[src/rtl/xing_pkg.sv]
// rtl/xing_pkg.sv - state codes, default timing and lamp decode for the crossing scheduler
package xing_pkg;

  typedef enum logic [3:0] {
    HWY_GREEN   = 4'd0,
    HWY_YELLOW  = 4'd1,
    ALL_RED1    = 4'd2,
    WALK        = 4'd3,
    FLASH_DNW   = 4'd4,
    SIDE_GREEN  = 4'd5,
    SIDE_YELLOW = 4'd6,
    ALL_RED2    = 4'd7,
    EMERGENCY   = 4'd8
  } state_t;

  localparam int T_GREEN_MIN_DEF  = 20;
  localparam int T_YELLOW_DEF     = 4;
  localparam int T_ALLRED_DEF     = 2;
  localparam int T_WALK_DEF       = 10;
  localparam int T_FLASH_DEF      = 6;
  localparam int T_SIDE_GREEN_DEF = 12;

  localparam logic GRANT_CAR = 1'b0;
  localparam logic GRANT_PED = 1'b1;

  typedef struct packed {
    logic hgl, hyl, hrl;
    logic sgl, syl, srl;
    logic hw, hdnw;
  } lamps_t;

  // Anything that is not an explicit go-phase shows red on both roads.
  function automatic lamps_t decode_lamps(input state_t st, input logic flash);
    lamps_t l;
    l = '0;
    l.hrl = 1'b1;
    l.srl = 1'b1;
    l.hdnw = 1'b1;
    case (st)
      HWY_GREEN:   begin l.hrl = 1'b0; l.hgl = 1'b1; end
      HWY_YELLOW:  begin l.hrl = 1'b0; l.hyl = 1'b1; end
      WALK:        begin l.hw = 1'b1; l.hdnw = 1'b0; end
      FLASH_DNW:   l.hdnw = flash;
      SIDE_GREEN:  begin l.srl = 1'b0; l.sgl = 1'b1; end
      SIDE_YELLOW: begin l.srl = 1'b0; l.syl = 1'b1; end
      default:     ;
    endcase
    return l;
  endfunction

endpackage

[src/rtl/xing_phase_scheduler_phase_dwell_timer.sv]
// rtl/xing_phase_scheduler_phase_dwell_timer.sv - tick-driven dwell counter with optional saturation
module phase_dwell_timer #(
  parameter int CNT_W = 8
) (
  input  logic             clk,
  input  logic             rst,
  input  logic             tick,
  input  logic             clr,
  input  logic             sat_en,
  input  logic [CNT_W-1:0] limit,
  output logic             done,
  output logic             at_limit
);

  localparam logic [CNT_W-1:0] ONE = {{(CNT_W-1){1'b0}}, 1'b1};

  logic [CNT_W-1:0] cnt;

  assign at_limit = (cnt == limit - ONE);
  assign done     = tick & at_limit;

  always_ff @(posedge clk or posedge rst) begin
    if (rst) begin
      cnt <= '0;
    end else if (clr) begin
      cnt <= '0;
    end else if (tick && !(sat_en && at_limit)) begin
      cnt <= cnt + ONE;
    end
  end

endmodule

[src/rtl/xing_phase_scheduler.sv]
// rtl/xing_phase_scheduler.sv - timed highway/crosswalk/side-street phase scheduler
module xing_phase_scheduler
  import xing_pkg::*;
#(
  parameter int CNT_W        = 8,
  parameter int T_GREEN_MIN  = T_GREEN_MIN_DEF,
  parameter int T_YELLOW     = T_YELLOW_DEF,
  parameter int T_ALLRED     = T_ALLRED_DEF,
  parameter int T_WALK       = T_WALK_DEF,
  parameter int T_FLASH      = T_FLASH_DEF,
  parameter int T_SIDE_GREEN = T_SIDE_GREEN_DEF
) (
  input  logic       clk,
  input  logic       rst,
  input  logic       tick,
  input  logic       yp,
  input  logic       ns,
  input  logic       emg,
  output logic       hgl,
  output logic       hyl,
  output logic       hrl,
  output logic       sgl,
  output logic       syl,
  output logic       srl,
  output logic       hw,
  output logic       hdnw,
  output logic       ped_wait,
  output logic [3:0] state
);

  state_t           st, st_nxt;
  logic             ped_req, car_req, grant, last, flash, flash_nxt;
  logic [CNT_W-1:0] limit;
  logic             done, at_limit, clr, sat_en;
  logic             enter_walk, enter_side, to_yellow;
  lamps_t           lamps;

  always_comb begin
    limit = CNT_W'(1);
    case (st)
      HWY_GREEN:             limit = CNT_W'(T_GREEN_MIN);
      HWY_YELLOW,
      SIDE_YELLOW:           limit = CNT_W'(T_YELLOW);
      ALL_RED1, ALL_RED2:    limit = CNT_W'(T_ALLRED);
      WALK:                  limit = CNT_W'(T_WALK);
      FLASH_DNW:             limit = CNT_W'(T_FLASH);
      SIDE_GREEN:            limit = CNT_W'(T_SIDE_GREEN);
      default:               limit = CNT_W'(1);
    endcase
  end

  always_comb begin
    st_nxt = st;
    if (emg) begin
      st_nxt = EMERGENCY;
    end else begin
      case (st)
        HWY_GREEN:   if (done && (ped_req || car_req)) st_nxt = HWY_YELLOW;
        HWY_YELLOW:  if (done) st_nxt = ALL_RED1;
        ALL_RED1:    if (done) st_nxt = (grant == GRANT_PED) ? WALK : SIDE_GREEN;
        WALK:        if (done) st_nxt = FLASH_DNW;
        FLASH_DNW:   if (done) st_nxt = ALL_RED2;
        SIDE_GREEN:  if (done) st_nxt = SIDE_YELLOW;
        SIDE_YELLOW: if (done) st_nxt = ALL_RED2;
        ALL_RED2:    if (done) st_nxt = HWY_GREEN;
        default:     st_nxt = ALL_RED2;
      endcase
    end
  end

  assign clr        = (st_nxt != st);
  assign sat_en     = (st == HWY_GREEN);
  assign enter_walk = (st_nxt == WALK) && (st != WALK);
  assign enter_side = (st_nxt == SIDE_GREEN) && (st != SIDE_GREEN);
  assign to_yellow  = (st == HWY_GREEN) && (st_nxt == HWY_YELLOW);

  always_comb begin
    flash_nxt = flash;
    if (st_nxt == FLASH_DNW && st != FLASH_DNW) flash_nxt = 1'b1;
    else if (st == FLASH_DNW && tick)           flash_nxt = ~flash;
  end

  phase_dwell_timer #(.CNT_W(CNT_W)) u_timer (
    .clk      (clk),
    .rst      (rst),
    .tick     (tick),
    .clr      (clr),
    .sat_en   (sat_en),
    .limit    (limit),
    .done     (done),
    .at_limit (at_limit)
  );

  // Lamps are registered from the next-state decode so they change with the state register.
  always_ff @(posedge clk or posedge rst) begin
    if (rst) begin
      st      <= HWY_GREEN;
      ped_req <= 1'b0;
      car_req <= 1'b0;
      grant   <= GRANT_CAR;
      last    <= GRANT_CAR;
      flash   <= 1'b1;
      lamps   <= decode_lamps(HWY_GREEN, 1'b1);
    end else begin
      st      <= st_nxt;
      flash   <= flash_nxt;
      lamps   <= decode_lamps(st_nxt, flash_nxt);
      ped_req <= yp | (ped_req & ~enter_walk);
      car_req <= ns | (car_req & ~enter_side);
      if (to_yellow) begin
        if (ped_req && car_req) grant <= ~last;
        else                    grant <= ped_req ? GRANT_PED : GRANT_CAR;
      end
      if (enter_walk) last <= GRANT_PED;
      if (enter_side) last <= GRANT_CAR;
    end
  end

  assign {hgl, hyl, hrl, sgl, syl, srl, hw, hdnw} = lamps;
  assign ped_wait = ped_req;
  assign state    = st;

endmodule

[config.mk]
export PLATFORM = asap7
export DESIGN_NAME = xing_phase_scheduler
export DESIGN_NICKNAME = d
export VERILOG_FILES = /design/src/rtl/xing_pkg.sv /design/src/rtl/xing_phase_scheduler_phase_dwell_timer.sv /design/src/rtl/xing_phase_scheduler.sv
export SDC_FILE = /design/constraint.sdc
export NUM_CORES = 1
export LEC_CHECK = 0
export BUFFER_PORTS_ARGS = -buffer_cell BUFx2_ASAP7_75t_R
export CORE_AREA = 2.5 2.5 11.9 11.2
export CORNER = WC
export CTS_CLUSTER_DIAMETER = 20
export DETAILED_ROUTE_END_ITERATION = 12
export DIE_AREA = 0 0 14.4 13.7
export PLACE_DENSITY = 0.55
export SYNTH_ARGS = -nofsm -noshare
export SYNTH_HDL_FRONTEND = slang
export SYNTH_SLANG_ARGS = --single-unit
[constraint.sdc]
# times in ps, capacitances in fF
create_clock -name clk -period 690 [get_ports clk]
set_input_delay 172.5 -clock clk [delete_from_list [all_inputs] [get_ports clk]]
set_output_delay 172.5 -clock clk [all_outputs]
set_load 0.5 [all_outputs]
[asap7_excerpts/config.mk]
# From asap7/config.mk (excerpt)
# A value set with ?= is a default, which the design's own settings replace.
export DONT_USE_CELLS          = *x1p*_ASAP7* *xp*_ASAP7*
export DONT_USE_CELLS          += SDF* ICG*
export IO_PLACER_H             ?= M4
export IO_PLACER_V             ?= M5
export MIN_ROUTING_LAYER       ?= M2
export MIN_CLK_ROUTING_LAYER   ?= M4
export MAX_ROUTING_LAYER       ?= M7
[asap7_excerpts/tech.lef]
# From asap7/lef/asap7_tech_1x_201209.lef (excerpt)
LAYER M1
  TYPE ROUTING ;
  DIRECTION VERTICAL ;
  PITCH 0.036 ;
  WIDTH 0.018 ;
END M1
LAYER M2
  TYPE ROUTING ;
  DIRECTION HORIZONTAL ;
  WIDTH 0.018 ;
  PITCH 0.045 0.036 ;
END M2
LAYER M3
  TYPE ROUTING ;
  DIRECTION VERTICAL ;
  PITCH 0.036 ;
  WIDTH 0.018 ;
END M3
LAYER M4
  TYPE ROUTING ;
  DIRECTION HORIZONTAL ;
  PITCH 0.048 ;
  WIDTH 0.024 ;
END M4
LAYER M5
  TYPE ROUTING ;
  DIRECTION VERTICAL ;
  PITCH 0.048 ;
  WIDTH 0.024 ;
END M5
LAYER M6
  TYPE ROUTING ;
  DIRECTION HORIZONTAL ;
  PITCH 0.064 ;
  WIDTH 0.032 ;
END M6
LAYER M7
  TYPE ROUTING ;
  DIRECTION VERTICAL ;
  PITCH 0.064 ;
  WIDTH 0.032 ;
  TYPE ROUTING ;
  DIRECTION VERTICAL ;
END M7
# From asap7/lef/asap7sc7p5t_28_R_1x_220121a.lef (excerpt)
SITE asap7sc7p5t
  CLASS CORE ;
  SIZE 0.054 BY 0.270 ;
END asap7sc7p5t
[asap7_excerpts/setRC.tcl]
# From asap7/setRC.tcl (excerpt)
# kohm/um and fF/um, for estimates until the routed wires are extracted.
set_layer_rc -layer M2 -resistance 4.62311E-02 -capacitance 1.84542E-01
set_layer_rc -layer M3 -resistance 3.63251E-02 -capacitance 1.53955E-01
set_layer_rc -layer M4 -resistance 2.03083E-02 -capacitance 1.89434E-01
set_layer_rc -layer M5 -resistance 1.93005E-02 -capacitance 1.71593E-01
set_layer_rc -layer M6 -resistance 1.18619E-02 -capacitance 1.76146E-01
set_layer_rc -layer M7 -resistance 1.25311E-02 -capacitance 1.47030E-01
set_wire_rc -signal -resistance 3.23151E-02 -capacitance 1.73323E-01
set_wire_rc -clock -resistance 5.13971E-02 -capacitance 1.44549E-01
[asap7_excerpts/cells.lib]
/* Parts of the Liberty data used for synthesis and timing (excerpt, values as in the source). It
   holds, for a selection of cell families, the type with the most total area after synthesis of run
   1. Some cells of the worst setup path after synthesis of run 1 are included. Some of that path's
   arcs have their delay table, with only the index points near the path's slews and loads. Units
   and nominal conditions, the same in each file, are given once. Other cells, attributes and tables
   are omitted. */
/* asap7/lib/NLDM/asap7sc7p5t_AO_RVT_SS_nldm_211120.lib.gz */
library (asap7sc7p5t_AO_RVT_SS_nldm_211120) {
  delay_model : table_lookup;
  capacitive_load_unit (1,ff);
  leakage_power_unit : "1pW";
  time_unit : "1ps";
  voltage_unit : "1V";
  input_threshold_pct_fall : 50;
  input_threshold_pct_rise : 50;
  nom_temperature : 100;
  nom_voltage : 0.63;
  output_threshold_pct_fall : 50;
  output_threshold_pct_rise : 50;
  slew_lower_threshold_pct_fall : 10;
  slew_lower_threshold_pct_rise : 10;
  slew_upper_threshold_pct_fall : 90;
  slew_upper_threshold_pct_rise : 90;
  operating_conditions (PVT_0P63V_100C) {
    process : 1;
    temperature : 100;
    voltage : 0.63;
  }
  lu_table_template (delay_template_7x7_x1) {
    variable_1 : input_net_transition;
    variable_2 : total_output_net_capacitance;
  }
  cell (AOI211x1_ASAP7_75t_R) {
    area : 0.17496;
    pin (Y) {
      direction : output;
      function : "(!A1 * !B * !C) + (!A2 * !B * !C)";
      max_capacitance : 46.08;
      timing () {
        related_pin : "A1";
        timing_sense : negative_unate;
        timing_type : combinational;
        cell_rise (delay_template_7x7_x1) {
          index_1 ("20, 40, 80");
          index_2 ("1.44, 2.88, 5.76");
          values ( \
            "30.1498, 43.8246, 71.0929", \
            "34.0069, 47.7385, 75.0106", \
            "39.3565, 54.3914, 82.3309" \
          );
        }
      }
    }
    pin (A1) {
      direction : input;
      capacitance : 0.760731;
    }
    pin (A2) {
      direction : input;
      capacitance : 0.842862;
    }
    pin (B) {
      direction : input;
      capacitance : 0.820116;
    }
    pin (C) {
      direction : input;
      capacitance : 0.904409;
    }
  }
}
/* asap7/lib/NLDM/asap7sc7p5t_INVBUF_RVT_SS_nldm_220122.lib.gz */
library (asap7sc7p5t_INVBUF_RVT_SS_nldm_211120) {
  lu_table_template (delay_template_7x7_x1) {
    variable_1 : input_net_transition;
    variable_2 : total_output_net_capacitance;
  }
  cell (BUFx3_ASAP7_75t_R) {
    area : 0.08748;
    pin (Y) {
      direction : output;
      function : "A";
      max_capacitance : 92.16;
      timing () {
        related_pin : "A";
        timing_sense : positive_unate;
        timing_type : combinational;
        cell_rise (delay_template_7x7_x1) {
          index_1 ("20, 40, 80");
          index_2 ("1.44, 2.88, 5.76");
          values ( \
            "27.1431, 30.8771, 37.5719", \
            "33.8486, 37.6256, 44.2903", \
            "43.5504, 47.4832, 54.324" \
          );
        }
      }
    }
    pin (A) {
      direction : input;
      capacitance : 0.587707;
    }
  }
  cell (BUFx6f_ASAP7_75t_R) {
    area : 0.1458;
    pin (Y) {
      direction : output;
      function : "A";
      max_capacitance : 184.32;
      timing () {
        related_pin : "A";
        timing_sense : positive_unate;
        timing_type : combinational;
        cell_rise (delay_template_7x7_x1) {
          index_1 ("10, 20, 40");
          index_2 ("2.88, 5.76");
          values ( \
            "22.4354, 26.2877", \
            "26.0903, 29.8465", \
            "32.6793, 36.4116" \
          );
        }
      }
    }
    pin (A) {
      direction : input;
      capacitance : 1.11924;
    }
  }
  cell (INVx1_ASAP7_75t_R) {
    area : 0.04374;
    leakage_power () {
      value : 707.158;
    }
    pin (Y) {
      direction : output;
      function : "!A";
      max_capacitance : 46.08;
    }
    pin (A) {
      direction : input;
      capacitance : 0.578766;
    }
  }
}
/* asap7/lib/NLDM/asap7sc7p5t_OA_RVT_SS_nldm_211120.lib.gz */
library (asap7sc7p5t_OA_RVT_SS_nldm_211120) {
  lu_table_template (delay_template_7x7_x1) {
    variable_1 : input_net_transition;
    variable_2 : total_output_net_capacitance;
  }
  cell (OA211x2_ASAP7_75t_R) {
    area : 0.11664;
    pin (Y) {
      direction : output;
      function : "(A1 * B * C) + (A2 * B * C)";
      max_capacitance : 92.16;
      timing () {
        related_pin : "A2";
        timing_sense : positive_unate;
        timing_type : combinational;
        cell_rise (delay_template_7x7_x1) {
          index_1 ("5, 10, 20");
          index_2 ("1.44, 2.88");
          values ( \
            "37.2844, 43.7591", \
            "38.6386, 45.1171", \
            "41.541, 48.0157" \
          );
        }
      }
    }
    pin (A1) {
      direction : input;
      capacitance : 0.452518;
    }
    pin (A2) {
      direction : input;
      capacitance : 0.481403;
    }
    pin (B) {
      direction : input;
      capacitance : 0.364942;
    }
    pin (C) {
      direction : input;
      capacitance : 0.375156;
    }
  }
}
/* asap7/lib/NLDM/asap7sc7p5t_SEQ_RVT_SS_nldm_220123.lib */
library (asap7sc7p5t_SEQ_RVT_SS_nldm_220123) {
  lu_table_template (delay_template_7x7) {
    variable_1 : input_net_transition;
    variable_2 : total_output_net_capacitance;
  }
  cell (DFFASRHQNx1_ASAP7_75t_R) {
    area : 0.37908;
    leakage_power () {
      value : 4004.39;
    }
    pin (QN) {
      direction : output;
      function : "IQN";
      max_capacitance : 46.08;
      timing () {
        related_pin : "CLK";
        timing_sense : non_unate;
        timing_type : rising_edge;
        cell_fall (delay_template_7x7) {
          index_1 ("5, 10, 20");
          index_2 ("2.88, 5.76, 11.52");
          values ( \
            "103.894, 124.444, 157.11", \
            "105.75, 126.286, 158.988", \
            "109.433, 129.978, 162.66" \
          );
        }
      }
    }
    pin (CLK) {
      direction : input;
      capacitance : 0.433982;
    }
    pin (D) {
      direction : input;
      capacitance : 0.527811;
    }
    pin (RESETN) {
      direction : input;
      capacitance : 0.704025;
    }
    pin (SETN) {
      direction : input;
      capacitance : 1.02641;
    }
    ff (IQN,IQNN) {
      clear : "!SETN";
      clocked_on : "CLK";
      next_state : "!D";
      preset : "!RESETN";
    }
  }
}
/* asap7/lib/NLDM/asap7sc7p5t_SIMPLE_RVT_SS_nldm_211120.lib.gz */
library (asap7sc7p5t_SIMPLE_RVT_SS_nldm_211120) {
  lu_table_template (delay_template_7x7_x1) {
    variable_1 : input_net_transition;
    variable_2 : total_output_net_capacitance;
  }
  cell (AND2x2_ASAP7_75t_R) {
    area : 0.08748;
    leakage_power () {
      value : 2258.46;
    }
    pin (Y) {
      direction : output;
      function : "(A * B)";
      max_capacitance : 92.16;
    }
    pin (A) {
      direction : input;
      capacitance : 0.447496;
    }
    pin (B) {
      direction : input;
      capacitance : 0.490388;
    }
  }
  cell (AND4x1_ASAP7_75t_R) {
    area : 0.10206;
    pin (Y) {
      direction : output;
      function : "(A * B * C * D)";
      max_capacitance : 46.08;
      timing () {
        related_pin : "C";
        timing_sense : positive_unate;
        timing_type : combinational;
        cell_rise (delay_template_7x7_x1) {
          index_1 ("10, 20, 40");
          index_2 ("0.72, 1.44");
          values ( \
            "43.8731, 50.4085", \
            "45.9436, 52.4657", \
            "49.8562, 56.3401" \
          );
        }
      }
    }
    pin (A) {
      direction : input;
      capacitance : 0.553061;
    }
    pin (B) {
      direction : input;
      capacitance : 0.510941;
    }
    pin (C) {
      direction : input;
      capacitance : 0.507309;
    }
    pin (D) {
      direction : input;
      capacitance : 0.526481;
    }
  }
  cell (NAND2x1_ASAP7_75t_R) {
    area : 0.08748;
    leakage_power () {
      value : 1019.9;
    }
    pin (Y) {
      direction : output;
      function : "(!A) + (!B)";
      max_capacitance : 46.08;
    }
    pin (A) {
      direction : input;
      capacitance : 0.924899;
    }
    pin (B) {
      direction : input;
      capacitance : 0.924444;
    }
  }
  cell (OR3x2_ASAP7_75t_R) {
    area : 0.10206;
    pin (Y) {
      direction : output;
      function : "(A) + (B) + (C)";
      max_capacitance : 92.16;
      timing () {
        related_pin : "C";
        timing_sense : positive_unate;
        timing_type : combinational;
        cell_rise (delay_template_7x7_x1) {
          index_1 ("10, 20, 40");
          index_2 ("1.44, 2.88, 5.76");
          values ( \
            "25.0373, 30.2509, 39.8945", \
            "28.8027, 33.9953, 43.6296", \
            "35.7237, 40.8909, 50.5149" \
          );
        }
      }
    }
    pin (A) {
      direction : input;
      capacitance : 0.54974;
    }
    pin (B) {
      direction : input;
      capacitance : 0.50876;
    }
    pin (C) {
      direction : input;
      capacitance : 0.538296;
    }
  }
  cell (XOR2x2_ASAP7_75t_R) {
    area : 0.16038;
    leakage_power () {
      value : 3291.53;
    }
    pin (Y) {
      direction : output;
      function : "(A * !B) + (!A * B)";
      max_capacitance : 92.16;
    }
    pin (A) {
      direction : input;
      capacitance : 0.847255;
    }
    pin (B) {
      direction : input;
      capacitance : 0.901156;
    }
  }
}
# After elaboration in Yosys (flattened, before gate mapping)
# Memory sizes are Yosys's and may differ from the RTL's.
# Index checks and enable logic that the tools add are counted.
op_classes:
  n_addsub: 2
  mul: 0
  n_div: 0
  n_lt_le_gt_ge: 0
  n_eq_ne: 17
  shifts: 0
  muxes: 27
  bitwise_logic: 9
  n_reduce_logical: 18
op_table:
  columns: ["op", "count"]
  rows:
  - ["$mux W4", 8]
  - ["$eq A4 B3 Y1 const B", 7]
  - ["$pmux W4 S7", 1]
  - ["$mux W8", 3]
  - ["$mux W1", 13]
  - ["$eq A4 B2 Y1 const B", 3]
  - ["$logic_and A1 B1 Y1", 9]
  - ["$add A8 B1 Y8 const B", 1]
  - ["$eq A4 B1 Y1 const B", 2]
  - ["$eq A8 B8 Y1", 1]
  - ["$logic_not A4 Y1", 2]
  - ["$ne A4 B3 Y1 const B", 2]
  - ["$sub A8 B1 Y8 const B", 1]
  - ["$reduce_or A2 Y1", 3]
  - ["$ne A4 B2 Y1 const B", 1]
  - ["$ne A4 B4 Y1", 1]
  - ["$not A1 Y1", 4]
  - ["$reduce_bool A2 Y1", 2]
  - ["$and A1 B1 Y1", 3]
  - ["$mux W3", 1]
  - ["$or A1 B1 Y1", 2]
  - ["$pmux W1 S2", 1]
  - ["$logic_not A1 Y1", 1]
  - ["$logic_or A1 B1 Y1", 1]
totals:
  ff_bits: 25
  latch_bits: 0
  ramBits: 0
  rom_bits: 32
  input_bits: 6
  output_inout_bits: 13
  n_memories: 1
mem_list:
  columns: ["memory", "words", "word_bits", "rd", "rd_clocked_by_memory_dff", "wr", "line", "source"]
  rows:
  - ["(name not given)", 8, 4, 1, 0, 0, "xing_phase_scheduler.sv:40", "case (st)"]

# Depth between registers and ports, before layout
# Gate-level depths: netlist of run 1.
# An unclocked memory read counts as a cell.
logic_depth:
  ltp_word: 14
  mapped_depth: 10
  ltp_nobuf: 8

# Cells and area by module
# From an unflattened synthesis of run 1, not the netlist that was laid out.
hier_totals:
  cells_unflattened: 200
  area_unflattened_um2: 27.002
by_module_without_submodules:
  columns: ["mod", "n_inst", "cells_each", "area_per_inst_um2", "seq_area_each_um2"]
  rows:
  - ["xing_phase_scheduler", 1, 113, 15.951, 6.444]
  - ["phase_dwell_timer", 1, 87, 11.052, 3.033]

# Worst setup path after synthesis of run 1
# No wires, ideal clock.
synth_timing:
  path_kind: "register to register"
  from: "register st[1] (netlist: state[1])"
  to: "register last"
  t_arrival_ps: 558.3
  slack_ps: 99.2
  path_stages_with_launch: 10
  n_path_buf: 2
  synth_period_minus_slack_ps: 590.8
  path_cell_list: "DFFASRHQNx1 > OA211x2 > OR3x2 > AOI211x1 > AND4x2 > OR3x2 > AND4x1 > BUFx3 > OA211x2 > BUFx6f"
synth_between:
  elab_chain_cells: 12
  elab_cells_between_ends: 32
  classes_between: "add/sub (1); eq/ne (12); mux (11); bitwise (1); reduce/logical (6); memory (1)"
synth_lines:
  columns: ["item", "line", "source"]
  rows:
  - ["start, declared", "xing_phase_scheduler.sv:31", "state_t st, st_nxt;"]
  - ["start signal, assigned", "xing_phase_scheduler.sv:105", "st <= st_nxt;"]
  - ["$mem_v2 Z8 W4", null, null]
  - ["$mux W8", "xing_phase_scheduler.sv:40", null]
  - ["$sub A8 B1 Y8", "xing_phase_scheduler_phase_dwell_timer.sv:19", "assign at_limit = (cnt == limit - ONE);"]
  - ["$eq A8 B8 Y1", "xing_phase_scheduler_phase_dwell_timer.sv:19", null]
  - ["$and A1 B1 Y1", "xing_phase_scheduler_phase_dwell_timer.sv:20", "assign done = tick & at_limit;"]
  - ["$logic_and A1 B1 Y1", "xing_phase_scheduler.sv:58", "HWY_GREEN: if (done && (ped_req || car_req)) st_nxt = HWY_YELLOW;"]
  - ["$mux W4", "xing_phase_scheduler.sv:58", null]
  - ["$pmux W4 S7", "xing_phase_scheduler.sv:57", "case (st)"]
  - ["$mux W4", "xing_phase_scheduler.sv:54", "if (emg) begin"]
  - ["$eq A4 B3 Y1 / $eq A4 B2 Y1 (equally long branches)", "xing_phase_scheduler.sv:74, xing_phase_scheduler.sv:73", null]
  - ["$logic_and A1 B1 Y1, on equally long branches", "xing_phase_scheduler.sv:74, xing_phase_scheduler.sv:73", null]
  - ["$mux W1 / $reduce_bool A2 Y1 (equally long branches)", null, null]
  - ["end signal, assigned", "xing_phase_scheduler.sv:101", "last <= GRANT_CAR;"]
  - ["end signal, assigned", "xing_phase_scheduler.sv:114", "if (enter_walk) last <= GRANT_PED;"]
  - ["end signal, assigned", "xing_phase_scheduler.sv:115", "if (enter_side) last <= GRANT_CAR;"]
  - ["end, declared", "xing_phase_scheduler.sv:32", "logic ped_req, car_req, grant, last, flash, flash_nxt;"]
# Parallel ways exist; a longest one is shown, timed or not.
# A chain may end at the register's enable or synchronous reset.

# Worst setup path in the final report of run 1
layout_timing:
  from: "register st[3] (netlist: state[3])"
  to: "register last"
layout_between:
  elab_chain_cells: 11
  elab_cells_between_ends: 31
  classes_between: "add/sub (1); eq/ne (12); mux (11); bitwise (1); reduce/logical (6)"
layout_lines:
  columns: ["item", "line"]
  rows:
  - ["$mux W8", "xing_phase_scheduler.sv:40"]
  - ["$sub A8 B1 Y8", "xing_phase_scheduler_phase_dwell_timer.sv:19"]
  - ["$eq A8 B8 Y1", "xing_phase_scheduler_phase_dwell_timer.sv:19"]
  - ["$and A1 B1 Y1", "xing_phase_scheduler_phase_dwell_timer.sv:20"]
  - ["$logic_and A1 B1 Y1", "xing_phase_scheduler.sv:58"]
  - ["$mux W4", "xing_phase_scheduler.sv:58"]
  - ["$pmux W4 S7", "xing_phase_scheduler.sv:57"]
  - ["$mux W4", "xing_phase_scheduler.sv:54"]
  - ["$eq A4 B3 Y1 / $eq A4 B2 Y1 (equally long branches)", "xing_phase_scheduler.sv:74, xing_phase_scheduler.sv:73"]
  - ["$logic_and A1 B1 Y1, on equally long branches", "xing_phase_scheduler.sv:74, xing_phase_scheduler.sv:73"]
  - ["$mux W1 / $reduce_bool A2 Y1 (equally long branches)", null]
# Parallel ways exist; a longest one is shown, timed or not.

# Use of the excerpt's cells after synthesis of run 1
synth_cells_by_type:
  columns: ["lib_cell", "count", "total_area_um2"]
  rows:
  - ["DFFASRHQNx1", 25, 9.477]
  - ["AND2x2", 13, 1.137]
  - ["AND4x1", 10, 1.021]
  - ["INVx1", 22, 0.962]
  - ["XOR2x2", 6, 0.962]
  - ["NAND2x1", 9, 0.787]
  - ["AOI211x1", 3, 0.525]
  - ["OA211x2", 3, 0.350]
  - ["OR3x2", 3, 0.306]
  - ["BUFx6f", 2, 0.292]
  - ["BUFx3", 2, 0.175]
  - ["other types (24)", 65, 7.319]
  - ["all cells", 163, 23.313]

# Worst setup path after synthesis of run 1, arc by arc
# No wires, ideal clock.
synth_path_start:
  path_kind: "register to register"
  launch_clock_arrival_ps: 0.0
synth_path_arcs:
  columns: ["lib_cell", "arc", "edge_in_out", "in_slew_ps", "load_cap_fF", "arc_delay_ps"]
  rows:
  - ["DFFASRHQNx1", "CLK -> QN", "rise -> fall", 0.0, 4.46, 113.3]
  - ["OA211x2", "C -> Y", "fall -> fall", 74.9, 1.53, 81.2]
  - ["OR3x2", "B -> Y", "fall -> fall", 25.3, 3.39, 65.7]
  - ["AOI211x1", "A1 -> Y", "fall -> rise", 33.4, 2.93, 46.9]
  - ["AND4x2", "D -> Y", "rise -> rise", 79.7, 2.68, 71.1]
  - ["OR3x2", "C -> Y", "rise -> rise", 36.5, 2.85, 39.6]
  - ["AND4x1", "C -> Y", "rise -> rise", 26.0, 0.59, 45.9]
  - ["BUFx3", "A -> Y", "rise -> rise", 22.2, 2.80, 31.4]
  - ["OA211x2", "A2 -> Y", "rise -> rise", 19.9, 1.12, 40.1]
  - ["BUFx6f", "A -> Y", "rise -> rise", 20.4, 0.53, 23.1]
synth_capture:
  t_arrival_ps: 558.3
  required_ps: 657.6
  slack_ps: 99.2

==> results of run 1 <==
-- worst min-delay path by stage --
stage | to | slack, ps | start
floorplan | ped_wait | 88 | ped_wait
global placement | ped_wait | 95 | ped_wait
detailed placement | ped_wait | 93 | ped_wait
CTS | state[3] | 90 | emg
global route | state[3] | 86 | emg
finish | ped_wait | 89 | ped_wait
-- critical path: cells and delay by family, from the launching register on --
family,cells,cell delay (ps)
simple gates,4,254
compound gates,3,194
flops,1,160
-- cell usage in the layout (no fill, tap or decap), types with 4 or more instances in the layout --
cell type,netlist,final
OAI21x1_ASAP7_75t_R,5,5
OR4x1_ASAP7_75t_R,7,7
OA21x2_ASAP7_75t_R,5,5
DFFASRHQNx1_ASAP7_75t_R,25,25
TIEHIx1_ASAP7_75t_R,1,25
NAND2x1_ASAP7_75t_R,9,9
AND3x1_ASAP7_75t_R,8,8
AND2x2_ASAP7_75t_R,13,13
INVx1_ASAP7_75t_R,22,22
AND4x1_ASAP7_75t_R,10,10
BUFx2_ASAP7_75t_R,3,26
XNOR2x2_ASAP7_75t_R,4,4
XOR2x2_ASAP7_75t_R,6,6
OR3x1_ASAP7_75t_R,5,5
-- power groups by stage --
stage / Combinational [mW] / Clock, mW / Sequential, mW
finish: 0.0222 / 0.0155 / 0.0295
global route: 0.0235 / 0.0170 / 0.0297
CTS: 0.0223 / 0.0160 / 0.0295
detailed placement: 0.0222 / 0 / 0.0302
global placement: 0.0222 / 0 / 0.0303
floorplan: 0.0204 / 0 / 0.0296
-- per-stage QoR --
| stage | hold WS (ps) | utilization (%) |
|---|---|---|
| 6_report | 89.3 | 35.0 |
| 5_1_grt | 86.2 | 35.0 |
| 4_1_cts | 90.2 | 35.0 |
| 3_5_place_dp | 93.4 | 34.6 |
| 3_3_place_gp | 94.6 | 34.6 |
| 2_1_floorplan | 88.0 | - |
-- cells by family after synthesis --
family	count (synthesis)	synth area share, %
AO/OA/AOI/OAI	25	14.7
XOR/XNOR	11	7.63
AND/OR/NAND/NOR	67	28.2
other	1	0.188
flip-flops	25	40.7
buffers and inverters	34	8.63
-- metal layers --
layer  share of wire [%]  wire length, µm  vias up  track usage (%)
M4                   7.9               37       10            0.810
M5                   2.4               11        0            0.957
M3                    45              210       81             5.00
M7                     0                0        -                0
M6                     0                0        0                0
M1                     -                -      613                -
M2                    45              209      859             7.51
-- Yosys cell counts, types with 2 or more instances --
master                   number  area share (%)
INVx2_ASAP7_75t_R             3            0.75
AND2x2_ASAP7_75t_R           13             4.9
OR4x1_ASAP7_75t_R             7             3.1
OAI21x1_ASAP7_75t_R           5             2.5
OR3x1_ASAP7_75t_R             5             1.9
BUFx2_ASAP7_75t_R             3            0.94
DFFASRHQNx1_ASAP7_75t_R      25              41
AND5x1_ASAP7_75t_R            2             1.0
AO211x2_ASAP7_75t_R           2             2.0
AOI211x1_ASAP7_75t_R          3             2.3
XOR2x2_ASAP7_75t_R            6             4.1
OR3x2_ASAP7_75t_R             3             1.3
BUFx6f_ASAP7_75t_R            2             1.3
OR2x2_ASAP7_75t_R             2            0.75
OR5x1_ASAP7_75t_R             2             1.0
XNOR2x2_ASAP7_75t_R           4             2.8
AO21x1_ASAP7_75t_R            3             1.1
AND3x1_ASAP7_75t_R            8             3.0
AND4x1_ASAP7_75t_R           10             4.4
OA21x2_ASAP7_75t_R            5             2.2
OA211x2_ASAP7_75t_R           3             1.5
NOR2x1_ASAP7_75t_R            3             1.1
NAND2x1_ASAP7_75t_R           9             3.4
AO31x2_ASAP7_75t_R            2             2.0
BUFx3_ASAP7_75t_R             2            0.75
INVx1_ASAP7_75t_R            22             4.1
-- area by class of cell --
cell class	count	area, µm²	area share, %
clock buffers	3	0.219	0.800
clock inverters	1	0.0875	0.320
inverters	26	1.21	4.42
multi-input cells	103	11.8	43.1
flip-flops and latches	25	9.48	34.6
well taps	62	1.81	6.61
tie cells	25	1.09	4.00
repair buffers	23	1.68	6.13
==> impl_metrics.py, run 1 <==
metrics = {
    "outcome": {
        "run_status": "finished, final reports clean",
    },
    "finish": {
        "final_layout_size_suffix_gt1_share_pct": 35.9,
        "synthToLayoutAreaGrowth_pct": 17.3,
        "final_net_count": 213,
        "largest_reg_flops": 8,
        "final.fill_count": 405,
        "top_register_by_number_of_flip_flops": "u_timer.cnt",
        "fin_area_um2": 27.4,
        "n_antenna_cell": 0,
        "count_of_placed_standard_cells_in_the_final_layout_fillers_left_out": 268,
    },
    "critical_path": {
        "worst_ep_required_time_ps": 745,
        "critical-path-slowest-cell": "DFFASRHQNx1_ASAP7_75t_R",
        "cp-endpoint": "last",
        "critPathLaunchType": "flip-flop",
        "worstRegToRegCells": 7,
        "critPathCaptureType": "flip-flop",
        "worst-r2r-setup-slack_ps": 57,
        "worstPathCellList": "OA211x2 -> OR3x2 -> AOI211x1 -> AND4x2 -> OR3x2 -> AND4x1 -> OA211x2",
        "timing.critical_path.arrival_ps": 688,
        "cp-startpoint": "state[3]",
        "worst-path-max-fanout": 11,
        "timing.setup.critical_path_class": "flip-flop to flip-flop",
        "cp_max_stage_delay_ps": 160,
        "r2r-end": "last",
        "critical_path.reg2reg.startpoint": "state[3]",
    },
    "timing": {
        "timing.final.setup_violations": 0,
        "fmax_mhz": 1580,
        "slew_headroom_pct": 34.6,
        "final_critical_path_setup_slack_ps": 57.2,
        "setup_tns_ps": 0,
        "hold_viol_final": 0,
        "timing_max_transition_violations_final": 0,
        "timing.clock.skew_ps": 8.36,
        "fin_crit_sh_pct": 91.7,
        "max_slew.worst_pin.slew_ps": 209,
        "min_period_ps": 633,
        "rsz0062_at_grt": "false",
    },
    "logic_synthesis": {
        "ys_async_sr_fraction_pct": 100,
        "ys_types": 35,
        "proportion_of_synthesized_chip_area_in_sequential_cells_pct": 40.7,
        "avgSynthCellArea_um2": 0.143,
        "post_synth_inst_count": 163,
        "synth_ff_type": "DFFASRHQNx1_ASAP7_75t_R",
        "syn-cell-area_um2": 23.3,
        "synthesis.yosys.warnings": 1,
        "postSynthRegisterBits": 25,
    },
    "cts": {
        "root_buffer": "BUFx2_ASAP7_75t_R",
        "cts_htree_levels": 1,
        "cts_num_sinks": 25,
        "cts_tree": "built",
        "holdBufCountCts": 0,
        "clock_latency_ps": 78,
        "cts_setup_buffers": 0,
        "clock_input_transition_at_the_sequential_cells_of_the_worst_setup_and_hold_paths_ps": 75,
        "cts_buffers": 3,
        "clockBufferDepth": 2,
        "post_cts_resize_count": 0,
    },
    "drt": {
        "post_dr_wirelength_cell_um": 1.75,
        "drt-initial-drc-count": 39,
        "post-route-drc-count": 0,
        "routed-via-count": 1563,
        "drt_first_pass_iters": 3,
        "drt-total-wl_um": 468,
        "ant_nets": 0,
        "route.detailed.vias_per_inst": 5.83,
    },
    "min_path": {
        "hold_path_class": "flip-flop to flip-flop",
        "min_path_cells": 1,
    },
    "power_and_ir_drop": {
        "p_int_mw": 0.0417,
        "power.switching_mw": 0.0252,
        "comb_pwr_share_pct": 33.0,
        "swShare_pct": 37.5,
        "post-layout-total-power_mw": 0.0671,
        "power.leakage_nw": 251,
        "power_frac_clock_pct": 23.1,
        "sequentialPowerShare_pct": 43.9,
        "vdd_drop_max_v": 0.000761,
        "cellPowerDensity_mw_per_mm2": 2450,
    },
    "global_routing": {
        "globalRouteTotalUtil_pct": 2.93,
        "grt_pass1_wl_um": 753,
        "globalRouteOverflowTotal": 0,
        "maximum_number_of_pins_on_one_net_before_global_route_repair": 16,
        "grt_pass1_vias": 1390,
    },
    "floorplan": {
        "core-area_um2": 78.2,
        "floorplan.initialDensity_pct": 29.8,
        "design.die.area_um2": 197,
        "placement_rows": 31,
        "boundaryPins": 19,
        "floorplan.die.width_um": 14.4,
        "die_height_um": 13.7,
    },
    "flow_run": {
        "maxCapViolCount": 0,
    },
    "placement": {
        "dp.final_hpwl_um": 372,
        "dpl-instance-area_um2": 27.0,
        "place.gp.congestion": 0.525,
        "io_buffers": 18,
        "placedCellCount": 264,
        "place_worst_setup_slack_ps": 63.2,
    },
}
No activity file was read; power rests on OpenSTA's default activity.
==> run 2, diff against run 1 <==
- ABC_AREA: unset -> 1
- CORE_AREA: 2.5 2.5 11.9 11.2 -> 2.5 2.5 12.4 11.6
- DIE_AREA: 0 0 14.4 13.7 -> 0 0 14.9 14.1
- REMOVE_ABC_BUFFERS: unset -> 1
==> impl_metrics.py, run 2 <==
metrics = {
    "outcome": {
        "run_status": "finished, final reports clean",
    },
    "finish": {
        "n_antenna_cell": 0,
        "final_layout_size_suffix_gt1_share_pct": 30.9,
        "final_common_cell": "INVx1_ASAP7_75t_R",
        "synthToLayoutAreaGrowth_pct": 15.3,
        "post-route-util_pct": 34.9,
        "final_net_count": 230,
        "count_of_placed_standard_cells_in_the_final_layout_fillers_left_out": 287,
        "top_register_by_number_of_flip_flops": "u_timer.cnt",
        "largest_reg_flops": 8,
        "multi_input_area_um2": 13.9,
        "final.fill_count": 434,
        "final-seq-area_um2": 9.48,
        "mostFrequentLayoutCells": "INVx1_ASAP7_75t_R (29), DFFASRHQNx1_ASAP7_75t_R (25), TIEHIx1_ASAP7_75t_R (25)",
    },
    "cts": {
        "cts_tree": "built",
        "clock_input_transition_at_the_sequential_cells_of_the_worst_setup_and_hold_paths_ps": 63,
        "cts_htree_levels": 1,
        "clock_latency_ps": 74,
        "cts_setup_buffers": 0,
        "cts_num_sinks": 25,
        "clockBufferDepth": 2,
        "cts_buffers": 3,
        "post_cts_resize_count": 0,
        "holdBufCountCts": 0,
        "root_buffer": "BUFx2_ASAP7_75t_R",
    },
    "global_routing": {
        "globalRouteTotalUtil_pct": 2.75,
        "maximum_number_of_pins_on_one_net_before_global_route_repair": 18,
        "globalRouteOverflowTotal": 0,
        "grt_pass1_wl_um": 753,
        "grt_pass1_vias": 1457,
    },
    "drt": {
        "post-route-drc-count": 0,
        "wl_m2_um": 197,
        "drt-initial-drc-count": 26,
        "routed-via-count": 1532,
        "wl_m3_um": 205,
        "ant_nets": 0,
        "drt-total-wl_um": 446,
        "post_dr_wirelength_cell_um": 1.55,
        "route.detailed.vias_per_inst": 5.34,
        "m4_wirelength_um": 25,
        "drt_first_pass_iters": 3,
    },
    "floorplan": {
        "die_height_um": 14.1,
        "core-area_um2": 84.9,
        "floorplan.die.width_um": 14.9,
        "design.die.area_um2": 210,
        "floorplan.initialDensity_pct": 30.3,
        "placement_rows": 32,
        "boundaryPins": 19,
    },
    "logic_synthesis": {
        "syn-cell-area_um2": 25.7,
        "yosys-top-cells-area": "DFFASRHQNx1_ASAP7_75t_R (37%), XOR2x2_ASAP7_75t_R (8.1%), NAND2x1_ASAP7_75t_R (7.1%)",
        "synthesis.yosys.warnings": 1,
        "post-synth-top-count-cell": "INVx1_ASAP7_75t_R",
        "ys_types": 27,
        "post_synth_inst_count": 181,
        "ys_async_sr_fraction_pct": 100,
        "synth.cells.most_frequent": "INVx1_ASAP7_75t_R (29), DFFASRHQNx1_ASAP7_75t_R (25), NAND2x1_ASAP7_75t_R (21), XOR2x2_ASAP7_75t_R (13), NOR2x1_ASAP7_75t_R (11)",
        "postSynthRegisterBits": 25,
        "synth_largest_type_area_fraction_pct": 36.9,
        "proportion_of_synthesized_chip_area_in_sequential_cells_pct": 36.9,
        "avgSynthCellArea_um2": 0.142,
        "synth_largest_area_cell": "DFFASRHQNx1_ASAP7_75t_R",
        "synth_ff_type": "DFFASRHQNx1_ASAP7_75t_R",
    },
    "placement": {
        "placedCellCount": 283,
        "place.gp.congestion": 0.538,
        "dp.final_hpwl_um": 385,
        "io_buffers": 18,
    },
    "timing": {
        "fmax_mhz": 1590,
        "fin_crit_sh_pct": 90.9,
        "setup_tns_ps": 0,
        "hold_viol_final": 0,
        "min_period_ps": 627,
        "timing.final.setup_violations": 0,
        "slew_headroom_pct": 24.6,
        "rsz0062_at_grt": "false",
        "timing_max_transition_violations_final": 0,
        "max_slew.worst_pin.slew_ps": 241,
        "timing.clock.skew_ps": 8.10,
    },
    "critical_path": {
        "worstPathCellList": "NOR2x1 -> NAND2x1 -> NAND2x1 -> XOR2x2 -> NAND2x2 -> NOR3x2 -> NAND2x1 -> INVx1 -> OAI21x1 -> NAND2x1 -> AOI21x1 -> NAND2x2 -> NOR3x1",
        "timing.setup.critical_path_class": "flip-flop to flip-flop",
        "crit_path_frequent_cell": "NAND2x1_ASAP7_75t_R",
        "cp_max_stage_delay_ps": 157,
        "critical_path_buf_inv_count": 1,
        "critPathCaptureType": "flip-flop",
        "worst_ep_required_time_ps": 735,
        "worst-path-max-fanout": 9,
        "critPathLaunchType": "flip-flop",
        "critical-path-slowest-cell": "DFFASRHQNx1_ASAP7_75t_R",
        "timing.critical_path.arrival_ps": 672,
        "critical_path.top_delay_family": "simple AND/OR/NAND/NOR gates",
    },
    "power_and_ir_drop": {
        "power.leakage_nw": 270,
        "cellPowerDensity_mw_per_mm2": 2410,
        "comb_pwr_share_pct": 36.4,
        "swShare_pct": 39.1,
        "sequentialPowerShare_pct": 43.4,
        "power.switching_mw": 0.0279,
        "vdd_drop_max_v": 0.000609,
        "power_frac_clock_pct": 20.2,
        "p_int_mw": 0.0431,
    },
    "flow_run": {
        "maxCapViolCount": 0,
    },
    "min_path": {
        "hold_path_class": "flip-flop to flip-flop",
    },
}
[run 2: kinds of logic (layout without fill, tap and decap cells)]
group	count (synthesis)	in the layout	share of synthesized area [%]
buf+inv	39	57	8.79
simple gates	68	68	30.3
flops	25	25	36.9
other cells	1	25	0.170
xor+xnor	16	16	9.98
compound gates	32	32	13.8
[run 2: final timing paths]
path | startpoint | endpoint | slack, ps | cells after the start
max | state[0] | u_timer.cnt[5] | 63 | 13
min | last | last | 88 | 1
max reg2reg | state[0] | u_timer.cnt[5] | 63 | 13
min reg2reg | last | last | 88 | 1
max in group asynchronous | rst | u_timer.cnt[5] | 399 | 3
min in group asynchronous | rst | state[1] | 147 | 2
[run 2: through the flow]
stage	hold WS (ps)	cell area (µm²)	worst slack, ps	total power, mW
3_3_place_gp	88.8	29.3	67.2	0.0582
5_1_grt	90.8	29.6	27.0	0.0747
4_1_cts	87.1	29.6	53.5	0.0722
6_report	87.6	29.6	63.0	0.0713
3_5_place_dp	89.2	29.3	63.8	0.0581
2_1_floorplan	85.6	26.1	111	0.0535
[run 2: worst reg2reg max path, delay by kind of cell (launching register included)]
kind,cells,stage delay (ps)
buf+inv,1,26
compound gates,2,62
flops,1,157
xor+xnor,1,50
simple gates,9,304
[run 2: final cells by class]
cell class,instances,share of cell area (%)
multi-input combinational,116,47.0
sequential,25,32.0
tap,64,6.30
inverter,34,5.36
timing repair buffer,19,4.68
tie,25,3.69
clock buffer,4,0.984
[run 2: per-layer routing]
layer / global-route usage, % / up-vias / share of wire (%)
M7: 0 / - / 0
M6: 0 / 0 / 0
M5: 1.10 / 0 / 3.8
M4: 0.664 / 14 / 5.6
M3: 5.12 / 59 / 46
M2: 6.48 / 845 / 44
M1: - / 614 / -
[run 2: power groups by stage]
stage | Combinational [mW] | Clock [mW] | Sequential [mW]
5_1_grt | 0.0278 | 0.0157 | 0.0313
6_report | 0.0260 | 0.0144 | 0.0310
3_3_place_gp | 0.0264 | 0 | 0.0318
4_1_cts | 0.0263 | 0.0149 | 0.0310
2_1_floorplan | 0.0222 | 0 | 0.0312
3_5_place_dp | 0.0263 | 0 | 0.0318
==> run 3, diff against run 2 <==
- GPL_TIMING_DRIVEN: unset -> 0
==> impl_metrics.py, run 3 (synthesized netlist as in run 2, its figures left out) <==
metrics = {
    "drt": {
        "drt-initial-drc-count": 23,
        "ant_nets": 0,
        "post_dr_wirelength_cell_um": 1.52,
        "drt-total-wl_um": 437,
        "drt_first_pass_iters": 3,
        "routed-via-count": 1490,
        "route.detailed.vias_per_inst": 5.19,
        "post-route-drc-count": 0,
    },
    "cts": {
        "clockBufferDepth": 2,
        "cts_htree_levels": 1,
        "clock_input_transition_at_the_sequential_cells_of_the_worst_setup_and_hold_paths_ps": 76,
        "clock_latency_ps": 80,
        "cts_num_sinks": 25,
        "holdBufCountCts": 0,
        "root_buffer": "BUFx2_ASAP7_75t_R",
        "cts_tree": "built",
        "cts_setup_buffers": 0,
        "post_cts_resize_count": 0,
        "cts_buffers": 3,
    },
    "timing": {
        "fin_crit_sh_pct": 91.8,
        "fmax_mhz": 1580,
        "timing.clock.skew_ps": 9.70,
        "rsz0062_at_grt": "false",
        "min_period_ps": 633,
        "timing.final.setup_violations": 0,
        "timing_max_transition_violations_final": 0,
        "final_critical_path_setup_slack_ps": 56.7,
        "setup_tns_ps": 0,
        "worst_hold_slack_ps": 85.3,
        "max_slew.worst_pin.slew_ps": 144,
        "slew_headroom_pct": 55.0,
        "hold_viol_final": 0,
    },
    "critical_path": {
        "crit_path_frequent_cell": "NAND2x1_ASAP7_75t_R",
        "critical_path.reg2reg.startpoint": "state[0]",
        "critPathCaptureType": "flip-flop",
        "cp_max_stage_delay_ps": 160,
        "worst_ep_required_time_ps": 739,
        "worstPathCellList": "NOR2x1 -> NAND2x1 -> NAND2x1 -> XOR2x2 -> NAND2x2 -> NOR3x2 -> NAND2x1 -> INVx1 -> OAI21x1 -> NAND2x1 -> AOI21x1 -> NAND2x2 -> NOR3x1",
        "critical-path-slowest-cell": "DFFASRHQNx1_ASAP7_75t_R",
        "timing.critical_path.arrival_ps": 683,
        "worst-r2r-setup-slack_ps": 57,
        "worst-path-max-fanout": 9,
        "critical_path.top_delay_family": "simple AND/OR/NAND/NOR gates",
        "cp-startpoint": "state[0]",
        "timing.setup.critical_path_class": "flip-flop to flip-flop",
        "critPathLaunchType": "flip-flop",
        "critical_path_buf_inv_count": 1,
    },
    "finish": {
        "final_common_cell": "INVx1_ASAP7_75t_R",
        "top_register_by_number_of_flip_flops": "u_timer.cnt",
        "final-seq-area_um2": 9.48,
        "final.fill_count": 456,
        "synthToLayoutAreaGrowth_pct": 15.9,
        "count_of_placed_standard_cells_in_the_final_layout_fillers_left_out": 287,
        "final_layout_size_suffix_gt1_share_pct": 31.4,
        "mostFrequentLayoutCells": "INVx1_ASAP7_75t_R (28), DFFASRHQNx1_ASAP7_75t_R (25), TIEHIx1_ASAP7_75t_R (25)",
        "largest_reg_flops": 8,
        "multi_input_area_um2": 13.9,
        "final_net_count": 230,
        "n_antenna_cell": 0,
    },
    "power_and_ir_drop": {
        "power_frac_clock_pct": 21.6,
        "power.leakage_nw": 274,
        "comb_pwr_share_pct": 36.0,
        "vdd_drop_max_v": 0.000715,
        "swShare_pct": 40.5,
        "post-layout-total-power_mw": 0.0725,
        "p_int_mw": 0.0429,
        "power.switching_mw": 0.0294,
        "sequentialPowerShare_pct": 42.4,
        "cellPowerDensity_mw_per_mm2": 2440,
    },
    "flow_run": {
        "maxCapViolCount": 0,
    },
    "floorplan": {
        "placement_rows": 32,
        "core-area_um2": 84.9,
        "floorplan.die.width_um": 14.9,
        "boundaryPins": 19,
        "design.die.area_um2": 210,
        "floorplan.initialDensity_pct": 30.3,
        "die_height_um": 14.1,
    },
    "global_routing": {
        "maximum_number_of_pins_on_one_net_before_global_route_repair": 16,
        "grt_pass1_wl_um": 699,
        "grt_pass1_vias": 1447,
        "globalRouteOverflowTotal": 0,
        "globalRouteTotalUtil_pct": 2.61,
    },
    "outcome": {
        "run_status": "finished, final reports clean",
    },
    "placement": {
        "dp.final_hpwl_um": 369,
        "place.gp.congestion": 0.535,
        "place_worst_setup_slack_ps": 66.4,
        "placedCellCount": 283,
        "io_buffers": 18,
    },
    "min_path": {
        "hp-start": "last",
        "hold_path_class": "flip-flop to flip-flop",
    },
}
-- run 3: area by class of cell --
class	instances	share of cell area, %
clock inverter	1	0.294
tap	64	6.27
inverter	34	5.38
timing repair buffer	19	5.09
clock buffer	3	0.734
sequential	25	31.8
tie	25	3.67
multi-input combinational	116	46.7
-- run 3: power by group through the flow --
stage | clock (mW) | combinational (mW) | sequential, mW
after floorplan | 0 | 0.0222 | 0.0312
after global placement | 0 | 0.0261 | 0.0317
after detailed placement | 0 | 0.0265 | 0.0317
after CTS | 0.0160 | 0.0265 | 0.0309
after global routing | 0.0169 | 0.0278 | 0.0312
final | 0.0157 | 0.0261 | 0.0308
-- run 3: through the flow --
stage,instance area [µm²],util (%)
finish,29.8,35.1
global route,29.8,35.1
CTS,29.8,35.1
detailed placement,29.5,34.7
global placement,29.3,34.5
floorplan,26.1,-
-- run 3: final timing paths --
path                                        to  cells after the start
worst max-delay path            u_timer.cnt[0]                     13
min in group asynchronous             state[3]                      2
worst min register to register            last                      1
worst min-delay path                      last                      1
worst max register to register  u_timer.cnt[0]                     13
max in group asynchronous                 hdnw                      3
-- run 3: metal layers --
metal  vias to the layer above  global-route usage (%)  wire length, µm
M7                           -                       0                0
M6                           0                       0                0
M5                           0                    1.22               19
M4                          12                   0.535               16
M3                          38                    5.10              205
M2                         828                    5.80              196
M1                         612                       -                -
